File: src/rtl/pc_unit.sv
// pc_unit -- 8-bit program counter with optional return-address stack.
//
// Purpose:
//   Holds the program counter and computes the next value from sequential
//   increment, relative branch, absolute jump, call and return controls.
//   Priority when several controls are asserted together:
//   ret > call > jump > branch > increment.
//
// Configuration macro:
//   PC_CALL_STACK_EN -- when defined, adds the return-address stack and the
//   call/ret push/pop behaviour. When undefined, call acts as jump, ret is
//   ignored, stk_empty is tied to 1, and stk_full/stk_err are tied to 0.
//
// Parameters:
//   RESET_PC     PC value loaded on reset
//   STACK_DEPTH  number of return-address entries (power of two, 2..8)
//
// Ports:
//   clk         in   system clock, rising edge
//   rst         in   asynchronous active-high reset
//   en          in   advance enable; 0 holds all state
//   branch      in   relative branch (pc + 1 + branch_off)
//   branch_off  in   8-bit signed offset, already shifted by the upstream stage
//   jump        in   absolute jump to jump_addr
//   jump_addr   in   target for jump and call
//   call        in   push pc+1, then jump to jump_addr
//   ret         in   pop return address into pc
//   pc          out  registered program counter
//   stk_empty   out  stack holds no entries
//   stk_full    out  stack holds STACK_DEPTH entries
//   stk_err     out  sticky overflow/underflow flag, cleared only by reset
module pc_unit #(
  parameter logic [7:0] RESET_PC    = 8'h00,
  parameter int         STACK_DEPTH = 4
) (
  input  logic       clk,
  input  logic       rst,
  input  logic       en,
  input  logic       branch,
  input  logic [7:0] branch_off,
  input  logic       jump,
  input  logic [7:0] jump_addr,
  input  logic       call,
  input  logic       ret,
  output logic [7:0] pc,
  output logic       stk_empty,
  output logic       stk_full,
  output logic       stk_err
);

  logic [7:0] pc_inc;
  logic [7:0] pc_nxt;

  assign pc_inc = pc + 8'd1;

`ifdef PC_CALL_STACK_EN

  // sp counts entries 0..STACK_DEPTH, so it needs one bit more than the index.
  localparam int SP_W  = $clog2(STACK_DEPTH + 1);
  localparam int IDX_W = $clog2(STACK_DEPTH);

  logic [7:0]       stk_mem [STACK_DEPTH];
  logic [SP_W-1:0]  sp;
  logic [SP_W-1:0]  sp_nxt;
  logic             err_nxt;
  logic             push;
  logic [IDX_W-1:0] push_idx;
  logic [IDX_W-1:0] top_idx;

  assign stk_empty = (sp == '0);
  assign stk_full  = (sp == SP_W'(STACK_DEPTH));
  assign push_idx  = IDX_W'(sp);
  assign top_idx   = IDX_W'(sp - SP_W'(1));

  always_comb begin
    pc_nxt  = pc_inc;
    sp_nxt  = sp;
    err_nxt = stk_err;
    push    = 1'b0;
    if (ret) begin
      if (!stk_empty) begin
        pc_nxt = stk_mem[top_idx];
        sp_nxt = sp - SP_W'(1);
      end else begin
        // Underflow: fall back to a plain increment and flag it.
        err_nxt = 1'b1;
      end
    end else if (call) begin
      pc_nxt = jump_addr;
      if (!stk_full) begin
        push   = 1'b1;
        sp_nxt = sp + SP_W'(1);
      end else begin
        // Overflow: the jump still happens, the return address is lost.
        err_nxt = 1'b1;
      end
    end else if (jump) begin
      pc_nxt = jump_addr;
    end else if (branch) begin
      pc_nxt = pc_inc + branch_off;
    end
  end

  always_ff @(posedge clk or posedge rst) begin
    if (rst) begin
      pc      <= RESET_PC;
      sp      <= '0;
      stk_err <= 1'b0;
    end else if (en) begin
      pc      <= pc_nxt;
      sp      <= sp_nxt;
      stk_err <= err_nxt;
    end
  end

  // Entry contents are don't-care after reset, so the array has no reset;
  // the rst term only stops a push that coincides with reset.
  always_ff @(posedge clk) begin
    if (!rst && en && push) begin
      stk_mem[push_idx] <= pc_inc;
    end
  end

`else

  logic unused_ret;

  assign unused_ret = ret;
  assign stk_empty  = 1'b1;
  assign stk_full   = 1'b0;
  assign stk_err    = 1'b0;

  always_comb begin
    pc_nxt = pc_inc;
    if (call || jump) begin
      pc_nxt = jump_addr;
    end else if (branch) begin
      pc_nxt = pc_inc + branch_off;
    end
  end

  always_ff @(posedge clk or posedge rst) begin
    if (rst) begin
      pc <= RESET_PC;
    end else if (en) begin
      pc <= pc_nxt;
    end
  end

`endif

endmodule

File: config.mk
export PLATFORM = ihp-sg13g2
export DESIGN_NAME = pc_unit
export DESIGN_NICKNAME = d
export VERILOG_FILES = /design/src/rtl/pc_unit.sv
export SDC_FILE = /design/constraint.sdc
export NUM_CORES = 1
export LEC_CHECK = 0
export BUFFER_PORTS_ARGS = -buffer_cell sg13g2_buf_2
export CELL_PAD_IN_SITES_DETAIL_PLACEMENT = 1
export CELL_PAD_IN_SITES_GLOBAL_PLACEMENT = 2
export CORE_UTILIZATION = 30
export DETAILED_ROUTE_END_ITERATION = 7
export GPL_TIMING_DRIVEN = 0
export PLACE_DENSITY_LB_ADDON = 0.25
export SYNTH_ARGS = -nofsm -noshare
export SYNTH_HDL_FRONTEND = slang
export SYNTH_SLANG_ARGS = --single-unit
export TNS_END_PERCENT = 100
File: constraint.sdc
create_clock -name clk -period 2.2 [get_ports clk]
set_clock_uncertainty 0.2 [all_clocks]
set_input_delay 0.11 -clock clk [delete_from_list [all_inputs] [get_ports clk]]
set_output_delay 0.11 -clock clk [all_outputs]
set_load 0.05 [all_outputs]
File: ihp-sg13g2_excerpts/config.mk
# Some lines of ihp-sg13g2/config.mk
# The design's config.mk overrides what is set with ?=.
export DONT_USE_CELLS += \
sg13g2_lgcp_1 \
sg13g2_sighold \
sg13g2_slgcp_1 \
sg13g2_dfrbp_2
export IO_PLACER_V ?= Metal2
export IO_PLACER_H ?= Metal3
export CORE_MARGIN ?= 17.5
export PLACE_DENSITY ?= 0.65
export MIN_ROUTING_LAYER    ?= Metal2
export MAX_ROUTING_LAYER    ?= Metal5
File: ihp-sg13g2_excerpts/tech.lef
# Some lines of ihp-sg13g2/lef/sg13g2_tech.lef
LAYER Metal2
  TYPE ROUTING ;
  DIRECTION VERTICAL ;
  PITCH 0.48 ;
  WIDTH 0.20 ;
END Metal2
LAYER Metal3
  TYPE ROUTING ;
  DIRECTION HORIZONTAL ;
  PITCH 0.42 ;
  WIDTH 0.20 ;
END Metal3
LAYER Metal4
  TYPE ROUTING ;
  DIRECTION VERTICAL ;
  PITCH 0.48 ;
  WIDTH 0.20 ;
END Metal4
LAYER Metal5
  TYPE ROUTING ;
  DIRECTION HORIZONTAL ;
  PITCH 0.42 ;
  WIDTH 0.20 ;
END Metal5
# Some lines of ihp-sg13g2/lef/sg13g2_stdcell.lef
SITE CoreSite
  CLASS CORE ;
  SIZE 0.48 BY 3.78 ;
END CoreSite
File: ihp-sg13g2_excerpts/setRC.tcl
# Some lines of ihp-sg13g2/setRC.tcl
# kohm/um and pF/um, for estimates until the routed wires are extracted.
set_layer_rc -layer Metal2 -resistance 2.53519E-03 -capacitance 1.69121E-04
set_layer_rc -layer Metal3 -resistance 1.54329E-03 -capacitance 1.82832E-04
set_layer_rc -layer Metal4 -resistance 6.31424E-04 -capacitance 1.66454E-04
set_layer_rc -layer Metal5 -resistance 6.84051E-04 -capacitance 8.57431E-05
set_wire_rc -signal -resistance 2.07259E-03 -capacitance 1.73072E-04
set_wire_rc -clock -resistance 2.48603E-03 -capacitance 1.44812E-04
File: ihp-sg13g2_excerpts/cells.lib
/* An excerpt, not the whole library; the values are those that the flow read. Cells: for some kinds
   of gate, the type with the most instances after synthesis of the first run. It also covers part
   of the worst setup path after layout of the first run. Some of that path's arcs have their delay
   table, in full. Where several tables fit an arc's edges, the slowest sets its delay; tables that
   set no delay on this path are left out. Further tables are examples, with their first few index
   points only. Other cells, attributes and tables are omitted. */
/* ihp-sg13g2/lib/sg13g2_stdcell_typ_1p20V_25C.lib */
library (sg13g2_stdcell_typ_1p20V_25C) {
  delay_model : table_lookup;
  capacitive_load_unit (1,pf);
  leakage_power_unit : "1pW";
  time_unit : "1ns";
  voltage_unit : "1V";
  nom_temperature : 25;
  nom_voltage : 1.2;
  operating_conditions (sg13g2_stdcell_typ_1p20V_25C) {
    process : 1;
    temperature : 25;
    voltage : 1.2;
  }
  lu_table_template (TIMING_DELAY_7x7ds1) {
    variable_1 : input_net_transition;
    variable_2 : total_output_net_capacitance;
  }
  power_lut_template (passive_POWER_7x1ds1) {
    variable_1 : input_transition_time;
  }
  cell (sg13g2_a221oi_1) {
    area : 14.5152;
    pin (Y) {
      direction : "output";
      function : "!((A1*A2)+(B1*B2)+C1)";
      timing () {
        related_pin : "B2";
        timing_sense : negative_unate;
        timing_type : combinational;
        when : "(A1 * !A2 * B1 * !C1)";
        cell_rise (TIMING_DELAY_7x7ds1) {
          index_1 ("0.0186, 0.0966, 0.174, 0.3294, 0.6408, 1.263, 2.5074");
          index_2 ("0.001, 0.0234, 0.039, 0.0648, 0.108, 0.18, 0.3");
          values ( \
            "0.107336, 0.3069, 0.444153, 0.670791, 1.05023, 1.68157, 2.73412", \
            "0.136267, 0.33759, 0.475176, 0.70241, 1.08132, 1.71433, 2.76564", \
            "0.157489, 0.364341, 0.502094, 0.729024, 1.10886, 1.74051, 2.79396", \
            "0.190059, 0.415989, 0.55627, 0.784059, 1.16386, 1.79589, 2.8489", \
            "0.23475, 0.5061, 0.657984, 0.894278, 1.27707, 1.90975, 2.9628", \
            "0.292029, 0.639331, 0.81966, 1.08393, 1.48967, 2.13348, 3.18669", \
            "0.375875, 0.83052, 1.06028, 1.38107, 1.84952, 2.54799, 3.6347" \
          );
        }
      }
    }
    pin (A1) {
      direction : "input";
      capacitance : 0.00296655;
    }
    pin (A2) {
      direction : "input";
      capacitance : 0.00300247;
    }
    pin (B1) {
      direction : "input";
      capacitance : 0.00292453;
    }
    pin (B2) {
      direction : "input";
      capacitance : 0.00302059;
    }
    pin (C1) {
      direction : "input";
      capacitance : 0.0028559;
    }
  }
  cell (sg13g2_a22oi_1) {
    area : 10.8486;
    cell_leakage_power : 138.865;
    pin (Y) {
      direction : "output";
      function : "!((A1*A2)+(B1*B2))";
    }
    pin (A1) {
      direction : "input";
      capacitance : 0.00310361;
    }
    pin (A2) {
      direction : "input";
      capacitance : 0.00309569;
    }
    pin (B1) {
      direction : "input";
      capacitance : 0.00303787;
    }
    pin (B2) {
      direction : "input";
      capacitance : 0.00301539;
    }
  }
  cell (sg13g2_and3_2) {
    area : 12.7008;
    pin (X) {
      direction : "output";
      function : "(A*B*C)";
      timing () {
        related_pin : "B";
        timing_sense : positive_unate;
        timing_type : combinational;
        cell_rise (TIMING_DELAY_7x7ds1) {
          index_1 ("0.0186, 0.0966, 0.174, 0.3294, 0.6408, 1.263, 2.5074");
          index_2 ("0.001, 0.0468, 0.078, 0.1296, 0.216, 0.36, 0.6");
          values ( \
            "0.121094, 0.210044, 0.255274, 0.32805, 0.448608, 0.648675, 0.982184", \
            "0.153584, 0.242931, 0.288392, 0.361214, 0.481827, 0.681967, 1.01656", \
            "0.179479, 0.270298, 0.315952, 0.388795, 0.509439, 0.709676, 1.04321", \
            "0.220003, 0.314374, 0.360346, 0.433504, 0.554166, 0.754666, 1.08818", \
            "0.280307, 0.381701, 0.428512, 0.500585, 0.62096, 0.820976, 1.15489", \
            "0.364509, 0.480918, 0.528895, 0.600924, 0.720674, 0.920686, 1.25366", \
            "0.480071, 0.618376, 0.672422, 0.747682, 0.869313, 1.06818, 1.39952" \
          );
        }
      }
    }
    pin (A) {
      direction : "input";
      capacitance : 0.00255446;
    }
    pin (B) {
      direction : "input";
      capacitance : 0.00252396;
    }
    pin (C) {
      direction : "input";
      capacitance : 0.00252784;
    }
  }
  cell (sg13g2_dfrbpq_1) {
    area : 48.9888;
    cell_leakage_power : 510.516;
    pin (Q) {
      direction : "output";
      function : "IQ";
    }
    pin (CLK) {
      direction : "input";
      capacitance : 0.00276968;
      internal_power () {
        rise_power (passive_POWER_7x1ds1) {
          index_1 ("0.0186, 0.0966");
          values ( \
            "0.0110468, 0.0106605" \
          );
        }
      }
    }
    pin (D) {
      direction : "input";
      capacitance : 0.00141962;
    }
    pin (RESET_B) {
      direction : "input";
      capacitance : 0.00508666;
    }
    ff (IQ,IQN) {
      clear : "RESET_B'";
      clocked_on : "CLK";
      next_state : "D";
    }
  }
  cell (sg13g2_inv_1) {
    area : 5.4432;
    cell_leakage_power : 63.0032;
    pin (Y) {
      direction : "output";
      function : "!(A)";
    }
    pin (A) {
      direction : "input";
      capacitance : 0.00286745;
    }
  }
  cell (sg13g2_nand3_1) {
    area : 9.072;
    cell_leakage_power : 87.1848;
    pin (Y) {
      direction : "output";
      function : "!(A*B*C)";
    }
    pin (A) {
      direction : "input";
      capacitance : 0.00287977;
    }
    pin (B) {
      direction : "input";
      capacitance : 0.00300949;
    }
    pin (C) {
      direction : "input";
      capacitance : 0.00297917;
    }
  }
  cell (sg13g2_o21ai_1) {
    area : 9.072;
    cell_leakage_power : 126.64;
    pin (Y) {
      direction : "output";
      function : "!((A1+A2)*B1)";
    }
    pin (A1) {
      direction : "input";
      capacitance : 0.00337155;
    }
    pin (A2) {
      direction : "input";
      capacitance : 0.0033406;
    }
    pin (B1) {
      direction : "input";
      capacitance : 0.00320963;
    }
  }
  cell (sg13g2_or3_1) {
    area : 12.7008;
    pin (X) {
      direction : "output";
      function : "(A+B+C)";
      timing () {
        related_pin : "A";
        timing_sense : positive_unate;
        timing_type : combinational;
        cell_fall (TIMING_DELAY_7x7ds1) {
          index_1 ("0.0186, 0.0966, 0.174, 0.3294, 0.6408, 1.263, 2.5074");
          index_2 ("0.001, 0.0234, 0.039, 0.0648, 0.108, 0.18, 0.3");
          values ( \
            "0.132965, 0.207909, 0.245782, 0.305111, 0.401713, 0.561634, 0.828192", \
            "0.159973, 0.235072, 0.273302, 0.332383, 0.429097, 0.589222, 0.855583", \
            "0.178827, 0.255109, 0.293378, 0.352727, 0.449475, 0.60967, 0.876495", \
            "0.206622, 0.286128, 0.324857, 0.384753, 0.481679, 0.642128, 0.908467", \
            "0.24427, 0.330144, 0.37013, 0.430836, 0.528326, 0.689079, 0.955634", \
            "0.289258, 0.387902, 0.430569, 0.492616, 0.591322, 0.751431, 1.01868", \
            "0.342983, 0.462711, 0.511699, 0.57969, 0.682165, 0.843963, 1.11106" \
          );
        }
      }
    }
    pin (A) {
      direction : "input";
      capacitance : 0.00259423;
    }
    pin (B) {
      direction : "input";
      capacitance : 0.00252763;
    }
    pin (C) {
      direction : "input";
      capacitance : 0.00240308;
    }
  }
}
Cells and area after synthesis of the first run, for the excerpt's cell types.
Instances and area: o21ai_1 (count 19, area of all instances 172.4 um2); inv_1 (count 15, area of all instances 81.6 um2); a22oi_1 (count 14, area of all instances 151.9 um2); nand3_1 (count 10, area of all instances 90.7 um2); dfrbpq_1 (count 8, area of all instances 391.9 um2); a221oi_1 (count 3, area of all instances 43.5 um2); or3_1 (count 2, area of all instances 25.4 um2); types not in the excerpt (25) (count 78, area of all instances 800.2 um2); all cells (count 149, area of all instances 1757.6 um2).

Cell delays on the worst setup path of the routed design of the first run. Extracted parasitics: loads include the wires, and delays are computed at the effective capacitance, not at the whole load.

Kind: reg-to-reg. Launch clock arrival: 0.1628 ns.

Arcs: dfrbpq_1 (pins CLK -> Q, transitions rise -> rise, input wire delay 0.0000 ns, input slew 0.0377 ns, fanout 2, load 0.0129 pF, arc delay 0.2001 ns); buf_8 (pins A -> X, transitions rise -> rise, input wire delay 0.0001 ns, input slew 0.0611 ns, fanout 2, load 0.0092 pF, arc delay 0.0797 ns); buf_2 (pins A -> X, transitions rise -> rise, input wire delay 0.0001 ns, input slew 0.0203 ns, fanout 8, load 0.0391 pF, arc delay 0.1150 ns); and3_2 (pins B -> X, transitions rise -> rise, input wire delay 0.0005 ns, input slew 0.0883 ns, fanout 3, load 0.0148 pF, arc delay 0.1771 ns); a221oi_1 (pins C1 -> Y, transitions rise -> fall, input wire delay 0.0000 ns, input slew 0.0564 ns, fanout 1, load 0.0036 pF, arc delay 0.0444 ns); buf_2 (pins A -> X, transitions fall -> fall, input wire delay 0.0000 ns, input slew 0.0737 ns, fanout 5, load 0.0246 pF, arc delay 0.1186 ns); a221oi_1 (pins B2 -> Y, transitions fall -> rise, input wire delay 0.0003 ns, input slew 0.0504 ns, fanout 1, load 0.0051 pF, arc delay 0.1554 ns); buf_2 (pins A -> X, transitions rise -> rise, input wire delay 0.0000 ns, input slew 0.1310 ns, fanout 4, load 0.0162 pF, arc delay 0.1280 ns); nor4_1 (pins D -> Y, transitions rise -> fall, input wire delay 0.0003 ns, input slew 0.0469 ns, fanout 1, load 0.0032 pF, arc delay 0.0405 ns); or3_1 (pins A -> X, transitions fall -> fall, input wire delay 0.0000 ns, input slew 0.0483 ns, fanout 2, load 0.0091 pF, arc delay 0.1703 ns); nand3_1 (pins A -> Y, transitions fall -> rise, input wire delay 0.0001 ns, input slew 0.0510 ns, fanout 1, load 0.0094 pF, arc delay 0.0624 ns); mux2_1 (pins S -> X, transitions rise -> fall, input wire delay 0.0002 ns, input slew 0.0636 ns, fanout 2, load 0.0078 pF, arc delay 0.1780 ns); and4_1 (pins D -> X, transitions fall -> fall, input wire delay 0.0001 ns, input slew 0.0477 ns, fanout 1, load 0.0037 pF, arc delay 0.0976 ns); or4_1 (pins A -> X, transitions fall -> fall, input wire delay 0.0000 ns, input slew 0.0262 ns, fanout 1, load 0.0027 pF, arc delay 0.1956 ns).

Arrival time: 1.9275 ns. Required time: 2.0435 ns. Setup slack: 0.1160 ns.

==> results_tabular.tex, run 1 <==
\begin{tabular}{lr}
\hline
Metric & Value \\
\hline
\multicolumn{2}{l}{\textbf{Status}} \\
Run status & finished, final reports clean \\
\multicolumn{2}{l}{\textbf{Route}} \\
Avg Vias per Cell & 5.99 \\
Metal2 WL & 2.55 mm \\
Antenna Violating Nets Remaining & 0 \\
Routed wl Metal3 & 2.07 mm \\
Routed vias & 1169 \\
Max layer used & Metal4 \\
Initial drt markers & 78 \\
Amount of wire on Metal4 after detailed routing & 41 um \\
Post-Route WL & 4.66 mm \\
Detailed Routing Iterations Pass 1 & 3 \\
Routed wirelength normalized by instance count & 23.9 um \\
Post-route DRC violation count & 0 \\
\multicolumn{2}{l}{\textbf{Finish}} \\
Multi-input combinational cell area & 1160 um2 \\
Sequential cell area & 394 um2 \\
Area of all placed cells without fillers & 2240 um2 \\
Number of flip-flops in the largest register & 8 \\
Fin nets & 220 \\
Core Util, Final & 0.410 \\
Fill count & 430 \\
Count of antenna diodes in the layout & 0 \\
Largest Register & pc \\
Area added between synthesis and finish & 27.1\% \\
Fraction of layout cells with a size suffix above 1 & 0.236 \\
Largest registers & pc (8) \\
\multicolumn{2}{l}{\textbf{Worst setup path}} \\
Register-to-register setup slack & 0.12 ns \\
Worst path slowest cell & dfrbpq\_1 \\
Critical path startpoint category & flop \\
Req. time, crit path & 2.04 ns \\
Crit path max fanout & 8 \\
Endpoint type of the worst setup path & flop \\
Reg-to-reg startpoint & pc[1]\$\_DFFE\_PP0P\_ \\
Worst EP arrival & 1.93 ns \\
Cells traversed along the worst timing path & buf\_8 -> buf\_2 -> and3\_2 -> a221oi\_1 -> buf\_2 -> a221oi\_1 -> buf\_2 -> nor4\_1 -> or3\_1 -> nand3\_1 -> mux2\_1 -> and4\_1 -> or4\_1 \\
Crit path largest cell delay & 0.20 ns \\
Critical Path Most Common Cell & buf\_2 \\
Category of the most critical setup path & flop to flop \\
Start point of the critical path & pc[1]\$\_DFFE\_PP0P\_ \\
\multicolumn{2}{l}{\textbf{GRT}} \\
Residual overflow from global routing & 0 \\
Via count of the first global-routing pass & 1270 \\
Pin count of the biggest net entering global routing & 9 \\
First-pass GRT wire length & 7.68 mm \\
Tot GR Track Use & 0.0532 \\
Antenna violations before repair & 0 \\
\multicolumn{2}{l}{\textbf{Hold path}} \\
Type of the worst min-delay path & primary input to flop \\
Worst Hold Launch & jump\_addr[3] \\
\multicolumn{2}{l}{\textbf{Die}} \\
Die span in x & 112 um \\
Die Area & 12400 um2 \\
Vertical die dimension & 112 um \\
Starting density of the core & 0.323 \\
Standard-cell row count & 19 \\
Tapcell count & 0 \\
Placeable Area & 5450 um2 \\
Top-level port count & 34 \\
\multicolumn{2}{l}{\textbf{Power and ir drop}} \\
Worst vdd rail ir drop & 1950 uV \\
Combinational group share of total power & 0.445 \\
Part of the total power dissipated in sequential elements & 0.410 \\
Share of total power in the clock network & 0.145 \\
Internal cell power & 372 uW \\
Total leakage power & 192 nW \\
Net switching power figure & 203 uW \\
Overall power & 575 uW \\
Cell Pwr Density & 257 nW/um2 \\
Switching Share & 0.353 \\
\multicolumn{2}{l}{\textbf{CTS}} \\
Worst-path clk slew & 0.04 ns \\
\# clock sinks & 8 \\
Deepest clock path buffer count & 2 \\
TritonCTS clock tree & built \\
Clock buffers created by TritonCTS & 3 \\
Total number of H-tree levels & 1 \\
Clock latency of the later-clocked register in the worst-skew pair & 0.16 ns \\
Master cell of the clock root buffer & buf\_4 \\
\multicolumn{2}{l}{\textbf{Synthesis}} \\
Synth cell count leaders & o21ai\_1, inv\_1, a21oi\_1, a22oi\_1, nand3\_1 \\
Cell with the most instances after synthesis & o21ai\_1 \\
Cell area after synthesis & 1760 um2 \\
Share of the synthesized area in the top cell type & 0.223 \\
Library cell with the largest summed area after synthesis & dfrbpq\_1 \\
Top flip-flop cell by instance count after synthesis & dfrbpq\_1 \\
Cell count after synthesis & 149 \\
Sequential area share after synthesis & 0.223 \\
Yosys reg bits & 8 \\
Post-synthesis area per instance & 11.8 um2 \\
Post-synth cell types & 32 \\
Number of warnings reported in the yosys synthesis log & 1 \\
Dominant cells by area after synthesis & dfrbpq\_1, o21ai\_1, a22oi\_1, a21oi\_1, nand3\_1 \\
\multicolumn{2}{l}{\textbf{STA}} \\
Transition time of the tightest slew-check pin & 0.242 ns \\
Fraction of the cycle the final worst path needs & 0.947 \\
Pins over their fanout limit & 0 \\
Minimum clock period & 2.08 ns \\
Final count of hold timing violations & 0 \\
Relative slew slack & 0.904 \\
Slew Limit Fails & 0 \\
FMAX & 480 MHz \\
Setup repair after global routing missed its margin & false \\
Final count of negative-setup-slack endpoints & 0 \\
\multicolumn{2}{l}{\textbf{Place}} \\
Instance area after placement & 2060 um2 \\
DP Wirelength & 3.75 mm \\
Port bufs & 28 \\
Routability cong. & 0.498 \\
\multicolumn{2}{l}{\textbf{Flow run}} \\
Max Cap Violations & 0 \\
\hline
\end{tabular}
[path summary, 6_finish.rpt]
| kind | end | cells after the start |
|---|---|---|
| hold reg to reg | pc[6]$_DFFE_PP0P_ | 2 |
| max in group asynchronous | pc[5]$_DFFE_PP0P_ | 2 |
| min in group asynchronous | pc[0]$_DFFE_PP0P_ | 2 |
| setup reg to reg | pc[7]$_DFFE_PP0P_ | 13 |
| hold / removal | pc[3]$_DFFE_PP0P_ | 3 |
| setup / recovery | pc[7]$_DFFE_PP0P_ | 13 |
[power by group through the flow]
stage	Clock [mW]	Sequential [mW]	Combinational, mW
after floorplan	0	0.266	0.138
after global placement	0	0.236	0.232
after detailed placement	0	0.237	0.240
after CTS	0.0857	0.235	0.252
after global routing	0.0942	0.239	0.284
final	0.0835	0.236	0.256
[cell families after synthesis]
group / Yosys count / share of synthesized area
flip-flops: 8 / 0.223
multiplexers: 2 / 0.0206
buffers and inverters: 25 / 0.120
other: 2 / 0.00826
XOR/XNOR: 2 / 0.0165
AND/OR/NAND/NOR: 56 / 0.300
AO/OA/AOI/OAI: 54 / 0.311
[repair_timing]
action / in CTS / in global routing
endpoints found under the hold margin: 4 / 0
hold buffers: 5 / 0
endpoints found under the setup margin: 1 / 3
setup buffers: 3 / 1
gates cloned: 0 / 0
gates resized for setup: 0 / 6
pin swaps: 1 / 1
[cell usage in the layout, fill, tap and decap left out, types with 2 or more instances in the layout]
| master | count |
|---|---|
| dfrbpq_1 | 7 |
| inv_1 | 15 |
| nor2b_1 | 2 |
| a22oi_1 | 14 |
| buf_4 | 4 |
| buf_8 | 3 |
| a21oi_1 | 13 |
| a21oi_2 | 2 |
| tielo | 2 |
| buf_2 | 32 |
| o21ai_1 | 19 |
| or3_1 | 2 |
| nand3_1 | 10 |
| nor2_1 | 8 |
| dlygate4sd3_1 | 5 |
| and2_1 | 4 |
| buf_1 | 11 |
| nor4_1 | 2 |
| a21o_1 | 3 |
| nand2b_1 | 2 |
| nor3_1 | 5 |
| mux2_1 | 2 |
| a221oi_1 | 3 |
| xnor2_1 | 2 |
| nand3b_1 | 2 |
| or2_1 | 4 |
| nand2_1 | 7 |
[layer usage]
layer,global-route usage,vias up
Metal1,-,631
Metal2,0.133,530
Metal3,0.0859,8
Metal4,0,0
Metal5,0,-
[layout make-up]
cell class,instances,share of cell area
multi-input combinational,114,0.518
timing repair buffer,42,0.183
sequential,8,0.176
buffer,10,0.0576
inverter,15,0.0365
clock buffer,3,0.0195
tie,3,0.00974
[per-stage QoR]
stage | instances | TNS, ns | hold slack, ns | setup slack (ns)
floorplan | 150 | 0 | 0.0814 | 0.141
global placement | 178 | 0 | 0.0975 | 0.0720
detailed placement | 183 | -0.0610 | 0.108 | -0.0610
CTS | 194 | 0 | 0.00545 | 0.0308
global route | 195 | 0 | 0.0257 | 0.00444
finish | 195 | 0 | 0.0110 | 0.116
[worst max-delay path, delay by kind of cell, from the launching register on]
kind / cells / cell delay (ns)
AND/OR/NAND/NOR: 6 / 0.75
multiplexers: 1 / 0.18
flip-flops: 1 / 0.20
buffers and inverters: 4 / 0.44
AO/OA/AOI/OAI: 2 / 0.20
(Power assumes the default switching activity.)
==> run 2, diff against run 1 <==
CORE_UTILIZATION = 27   (was 30)
clock period = 1.9 ns   (was 2.2 ns; I/O delays follow)
==> run 2 against run 1 <==
Compared with the run above:
- the flow now finishes with violations (negative setup slack)
- count of clock-buffer cells in the layout rose by 1
- sequential share of layout area fell by 1.0 points
- combinational power rose by 26%
- non-clock buffer count rose by 11
- critical endpoint unchanged
- largest cell class unchanged
==> results_tabular.tex, run 2 (synthesized netlist as in run 1, its figures left out) <==
\begin{tabular}{lr}
\hline
Metric & Value \\
\hline
\multicolumn{2}{l}{\textbf{Status}} \\
Run status & finished with violations \\
Failing checks & negative setup slack \\
\multicolumn{2}{l}{\textbf{Finish}} \\
Area of all placed cells without fillers & 2390 um2 (+7.1\%) \\
Count of antenna diodes in the layout & 0 (unchanged) \\
Fill count & 472 (+9.8\%) \\
Fraction of layout cells with a size suffix above 1 & 0.256 (+0.0201) \\
Final Non-Filler Cells & 207 (+6.2\%) \\
Largest Register & pc \\
Number of flip-flops in the largest register & 8 (unchanged) \\
Core Util, Final & 0.395 (-0.0155) \\
Fin nets & 231 (+5.0\%) \\
Commonest non-fill, non-tap cells in the layout & buf\_2, buf\_1, o21ai\_1, inv\_1, a22oi\_1 \\
Most common library cell in the layout ignoring fill and taps & buf\_2 \\
Largest registers & pc (8) \\
Area added between synthesis and finish & 36.1\% \\
\multicolumn{2}{l}{\textbf{Place}} \\
DP Wirelength & 3.85 mm (+2.6\%) \\
Worst-case setup slack after placement & -0.345 ns (-0.284 ns) \\
Routability cong. & 0.504 (+1.2\%) \\
Instance area after placement & 2060 um2 (+0.26\%) \\
Port bufs & 28 (unchanged) \\
Placed Instances & 183 (unchanged) \\
\multicolumn{2}{l}{\textbf{Route}} \\
Post-Route WL & 5.01 mm (+7.4\%) \\
Initial drt markers & 58 (-26\%) \\
Detailed Routing Iterations Pass 1 & 4 (+1) \\
Avg Vias per Cell & 5.92 (-1.3\%) \\
Routed wirelength normalized by instance count & 24.2 um (+1.2\%) \\
Routed vias & 1225 (+4.8\%) \\
Antenna Violating Nets Remaining & 0 (unchanged) \\
Post-route DRC violation count & 0 (unchanged) \\
\multicolumn{2}{l}{\textbf{Flow run}} \\
Max Cap Violations & 0 (unchanged) \\
\multicolumn{2}{l}{\textbf{CTS}} \\
TritonCTS clock tree & built \\
Total number of H-tree levels & 1 (unchanged) \\
Worst-path clk slew & 0.04 ns (about the same) \\
Clock latency of the later-clocked register in the worst-skew pair & 0.17 ns (about the same) \\
\# clock sinks & 8 (unchanged) \\
Deepest clock path buffer count & 2 (unchanged) \\
Master cell of the clock root buffer & buf\_4 \\
Clock buffers created by TritonCTS & 3 (unchanged) \\
\multicolumn{2}{l}{\textbf{Worst setup path}} \\
Req. time, crit path & 1.75 ns (-0.29 ns) \\
Endpoint type of the worst setup path & flop \\
Worst EP arrival & 1.82 ns (-0.11 ns) \\
Critical path startpoint category & flop \\
Category of the most critical setup path & flop to flop \\
Crit path max fanout & 4 (-4) \\
\multicolumn{2}{l}{\textbf{GRT}} \\
Residual overflow from global routing & 0 (unchanged) \\
First-pass GRT wire length & 8.37 mm (+9.1\%) \\
Tot GR Track Use & 0.0527 (-0.000513) \\
Antenna violations before repair & 0 (unchanged) \\
Pin count of the biggest net entering global routing & 9 (unchanged) \\
Via count of the first global-routing pass & 1369 (+7.8\%) \\
\multicolumn{2}{l}{\textbf{Power and ir drop}} \\
Total leakage power & 221 nW (+15\%) \\
Cell Pwr Density & 295 nW/um2 (+15\%) \\
Worst vdd rail ir drop & 2410 uV (+23\%) \\
Overall power & 706 uW (+23\%) \\
\multicolumn{2}{l}{\textbf{Die}} \\
Placeable Area & 6060 um2 (+11\%) \\
Tapcell count & 0 (unchanged) \\
Die Area & 13400 um2 (+7.6\%) \\
Vertical die dimension & 116 um (+3.7\%) \\
Standard-cell row count & 20 (+1) \\
Top-level port count & 34 (unchanged) \\
Starting density of the core & 0.290 (-0.0327) \\
Die span in x & 116 um (+3.7\%) \\
\multicolumn{2}{l}{\textbf{STA}} \\
Final count of negative-setup-slack endpoints & 1 (+1) \\
TNS Setup & -0.0621 ns (-0.0621 ns) \\
Pins over their fanout limit & 0 (unchanged) \\
Fraction of the cycle the final worst path needs & 1.03 (+0.0854) \\
Minimum clock period & 1.96 ns (-0.122 ns) \\
Setup repair after global routing missed its margin & true \\
Slew Limit Fails & 0 (unchanged) \\
FMAX & 510 MHz (+6.2\%) \\
Post-route worst hold slack & 0.0117 ns (+0.000714 ns) \\
Setup slack after layout & -0.0621 ns (-0.178 ns) \\
Relative slew slack & 0.908 (+0.00420) \\
Final count of hold timing violations & 0 (unchanged) \\
Transition time of the tightest slew-check pin & 0.231 ns (-0.0105 ns) \\
\multicolumn{2}{l}{\textbf{Hold path}} \\
Type of the worst min-delay path & primary input to flop \\
\hline
\end{tabular}
## run 2: metal layers
metal	up-vias	global-route usage	wire [um]
Metal1	654	-	-
Metal2	563	0.137	2770
Metal5	-	0	0
Metal3	8	0.0812	2190
Metal4	0	0	48
## run 2: timing repair
| action | 4_1_cts | 5_1_grt |
|---|---|---|
| setup buffers | 14 | 5 |
| endpoints found under the hold margin | 8 | 0 |
| endpoints found under the setup margin | 4 | 5 |
| pin swaps | 11 | 18 |
| resized for setup | 14 | 2 |
| hold buffers | 7 | 0 |
## run 2: cell type report
| class | instances | area [um2] | area share |
|---|---|---|---|
| flip-flops and latches | 8 | 397 | 0.166 |
| clock buffers | 4 | 50.8 | 0.0212 |
| plain buffers | 9 | 105 | 0.0440 |
| inverters | 15 | 81.6 | 0.0341 |
| multi-input cells | 114 | 1200 | 0.502 |
| tie cells | 3 | 21.8 | 0.00910 |
| repair buffers | 54 | 535 | 0.224 |
## run 2: path summary, 6_finish.rpt
path,slack (ns),end,start,cells after the start
min in group asynchronous,0.12,pc[4]$_DFFE_PP0P_,rst,2
min reg2reg,0.17,pc[2]$_DFFE_PP0P_,pc[2]$_DFFE_PP0P_,2
max reg2reg,-0.06,pc[7]$_DFFE_PP0P_,pc[0]$_DFFE_PP0P_,12
max,-0.06,pc[7]$_DFFE_PP0P_,pc[0]$_DFFE_PP0P_,12
max in group asynchronous,1.36,pc[3]$_DFFE_PP0P_,rst,2
min,0.01,pc[6]$_DFFE_PP0P_,jump_addr[6],4
## run 2: where the power goes
part           switching [mW]  total (mW)  internal [mW]
Combinational           0.187       0.323          0.136
Sequential             0.0212       0.275          0.254
Clock                  0.0449       0.109         0.0638
## run 2: critical path, cell delays in order (launching register included)
cell	delay [ns]
dfrbpq_2	0.19
buf_2	0.08
o21ai_1	0.08
a221oi_1	0.18
buf_2	0.15
a221oi_1	0.08
buf_2	0.12
or3_2	0.18
o21ai_1	0.05
nand3_1	0.12
mux2_1	0.18
a21oi_2	0.06
or4_1	0.19
==> run 3, diff against run 2 <==
SETUP_SLACK_MARGIN = 0.4   (was default)
==> run 3 against run 2 <==
Compared with the run above:
- the flow still finishes with violations (negative setup slack)
- routed wire length up 7.3%
- global-route usage about the same
- via count is 7.3% higher
- worst hold slack gained 0.0024 ns
- utilization is 2.6 points higher
- critical path type unchanged
- critical endpoint unchanged
- highest routed layer unchanged
==> results_tabular.tex, run 3 (synthesized netlist as in run 1, its figures left out) <==
\begin{tabular}{lr}
\hline
Metric & Value \\
\hline
\multicolumn{2}{l}{\textbf{Status}} \\
Run status & finished with violations \\
Failing checks & negative setup slack \\
\multicolumn{2}{l}{\textbf{Route}} \\
Post-route DRC violation count & 0 (unchanged) \\
Routed wl Metal3 & 2.23 mm (+1.6\%) \\
Amount of wire on Metal4 after detailed routing & 142 um (+200\%) \\
Antenna Violating Nets Remaining & 0 (unchanged) \\
Post-Route WL & 5.37 mm (+7.3\%) \\
Routed wirelength normalized by instance count & 24.3 um (+0.49\%) \\
Detailed Routing Iterations Pass 1 & 4 (unchanged) \\
Avg Vias per Cell & 5.95 (+0.55\%) \\
Routed vias & 1315 (+7.3\%) \\
Initial drt markers & 86 (+48\%) \\
Metal2 WL & 3.01 mm (+8.5\%) \\
\multicolumn{2}{l}{\textbf{GRT}} \\
Tot GR Track Use & 0.0526 (-0.000150) \\
Via count of the first global-routing pass & 1337 (-2.3\%) \\
Residual overflow from global routing & 0 (unchanged) \\
First-pass GRT wire length & 8.28 mm (-1.1\%) \\
Antenna violations before repair & 0 (unchanged) \\
Pin count of the biggest net entering global routing & 9 (unchanged) \\
\multicolumn{2}{l}{\textbf{Die}} \\
Die span in x & 116 um (unchanged) \\
Top-level port count & 34 (unchanged) \\
Die Area & 13400 um2 (unchanged) \\
Vertical die dimension & 116 um (unchanged) \\
Placeable Area & 6060 um2 (unchanged) \\
Tapcell count & 0 (unchanged) \\
Starting density of the core & 0.290 (unchanged) \\
Standard-cell row count & 20 (unchanged) \\
\multicolumn{2}{l}{\textbf{CTS}} \\
Clock buffers created by TritonCTS & 3 (unchanged) \\
Deepest clock path buffer count & 2 (unchanged) \\
Total number of H-tree levels & 1 (unchanged) \\
\# clock sinks & 8 (unchanged) \\
Clock latency of the later-clocked register in the worst-skew pair & 0.17 ns (about the same) \\
TritonCTS clock tree & built \\
Worst-path clk slew & 0.04 ns (about the same) \\
Master cell of the clock root buffer & buf\_4 \\
\multicolumn{2}{l}{\textbf{Finish}} \\
Largest Register & pc \\
Most common library cell in the layout ignoring fill and taps & buf\_1 \\
Largest registers & pc (8) \\
Core Util, Final & 0.421 (+0.0260) \\
Area added between synthesis and finish & 45.1\% \\
Fin nets & 245 (+6.1\%) \\
Number of flip-flops in the largest register & 8 (unchanged) \\
Final Non-Filler Cells & 221 (+6.8\%) \\
Count of antenna diodes in the layout & 0 (unchanged) \\
Fraction of layout cells with a size suffix above 1 & 0.244 (-0.0117) \\
Commonest non-fill, non-tap cells in the layout & buf\_1, buf\_2, o21ai\_1, inv\_1, a22oi\_1 \\
\multicolumn{2}{l}{\textbf{STA}} \\
Slew Limit Fails & 0 (unchanged) \\
Setup slack after layout & -0.147 ns (-0.0849 ns) \\
TNS Setup & -0.381 ns (-0.318 ns) \\
Relative slew slack & 0.904 (-0.00405) \\
Pins over their fanout limit & 0 (unchanged) \\
Final count of negative-setup-slack endpoints & 3 (+2) \\
Fraction of the cycle the final worst path needs & 1.08 (+0.0447) \\
Setup repair after global routing missed its margin & true \\
Minimum clock period & 2.05 ns (+0.0849 ns) \\
Transition time of the tightest slew-check pin & 0.241 ns (+0.0102 ns) \\
FMAX & 489 MHz (-4.1\%) \\
Final count of hold timing violations & 0 (unchanged) \\
\multicolumn{2}{l}{\textbf{Worst setup path}} \\
Category of the most critical setup path & flop to flop \\
Worst EP arrival & 1.90 ns (+0.08 ns) \\
Critical path startpoint category & flop \\
Req. time, crit path & 1.75 ns (about the same) \\
Crit path max fanout & 6 (+2) \\
Endpoint type of the worst setup path & flop \\
\multicolumn{2}{l}{\textbf{Power and ir drop}} \\
Cell Pwr Density & 291 nW/um2 (-1.4\%) \\
Total leakage power & 211 nW (-4.7\%) \\
Worst vdd rail ir drop & 3060 uV (+27\%) \\
Overall power & 742 uW (+5.1\%) \\
\multicolumn{2}{l}{\textbf{Place}} \\
Routability cong. & 0.497 (-1.3\%) \\
Port bufs & 28 (unchanged) \\
Placed Instances & 183 (unchanged) \\
DP Wirelength & 3.90 mm (+1.3\%) \\
\multicolumn{2}{l}{\textbf{Hold path}} \\
Type of the worst min-delay path & primary input to flop \\
\multicolumn{2}{l}{\textbf{Flow run}} \\
Max Cap Violations & 0 (unchanged) \\
\hline
\end{tabular}
-- run 3: changes by cell type in the layout (fill, tap and decap cells not counted), sizes merged --
cell	change
buf	+14
-- run 3: path summary, 6_finish.rpt --
| kind | from | slack (ns) | cells past startpoint | to |
|---|---|---|---|---|
| max in group asynchronous | rst | 1.35 | 2 | pc[4]$_DFFE_PP0P_ |
| setup / recovery | pc[0]$_DFFE_PP0P_ | -0.15 | 12 | pc[7]$_DFFE_PP0P_ |
| setup reg to reg | pc[0]$_DFFE_PP0P_ | -0.15 | 12 | pc[7]$_DFFE_PP0P_ |
| hold / removal | jump_addr[6] | 0.01 | 4 | pc[6]$_DFFE_PP0P_ |
| hold reg to reg | pc[2]$_DFFE_PP0P_ | 0.17 | 2 | pc[2]$_DFFE_PP0P_ |
| min in group asynchronous | rst | 0.13 | 2 | pc[2]$_DFFE_PP0P_ |
-- run 3: routing by layer --
metal / GRT usage / share of wire
Metal2: 0.141 / 0.56
Metal3: 0.0778 / 0.41
Metal4: 0 / 0.026
Metal5: 0 / 0
-- run 3: area by class of cell --
class | count | area, um2
Buffer | 10 | 129
Clock buffer | 4 | 50.8
Fill cell | 479 | 3510
Inverter | 15 | 81.6
Multi-Input combinational cell | 114 | 1190
Sequential cell | 8 | 397
Tie cell | 3 | 21.8
Timing Repair Buffer | 67 | 684
-- run 3: metrics by stage --
| step | setup WS [ns] | hold WS [ns] | cell area, um2 |
|---|---|---|---|
| after floorplan | -0.0431 | 0.0664 | 1770 |
| after global placement | -0.158 | 0.0836 | 2020 |
| after detailed placement | -0.371 | 0.0950 | 2060 |
| after CTS | -0.0707 | 0.0110 | 2410 |
| after global routing | -0.292 | 0.0352 | 2550 |
| final | -0.147 | 0.0140 | 2550 |
-- run 3: power by group --
group	switching (mW)	internal, mW
Combinational	0.198	0.163
Sequential	0.0208	0.254
Clock	0.0430	0.0637
Total	0.262	0.480
-- run 3: critical path, cell delays in order, from the launching register on --
cell and delay (ns):
dfrbpq_2 0.20, buf_2 0.09, o21ai_1 0.07, a221oi_1 0.15
buf_2 0.14, a221oi_1 0.12, buf_1 0.10, nor4_1 0.17
or3_1 0.14, nand3_1 0.10, mux2_1 0.18, a21oi_2 0.06
or4_1 0.20
-- run 3: timing repair --
| item | 4_1_cts | 5_1_grt |
|---|---|---|
| setup buffers | 12 | 15 |
| hold buffers | 7 | 0 |
| endpoints found under the setup margin | 6 | 5 |
| cloned | 0 | 0 |
| pin swaps | 11 | 15 |
| resized for setup | 11 | 7 |
| hold endpoints to repair | 8 | 0 |
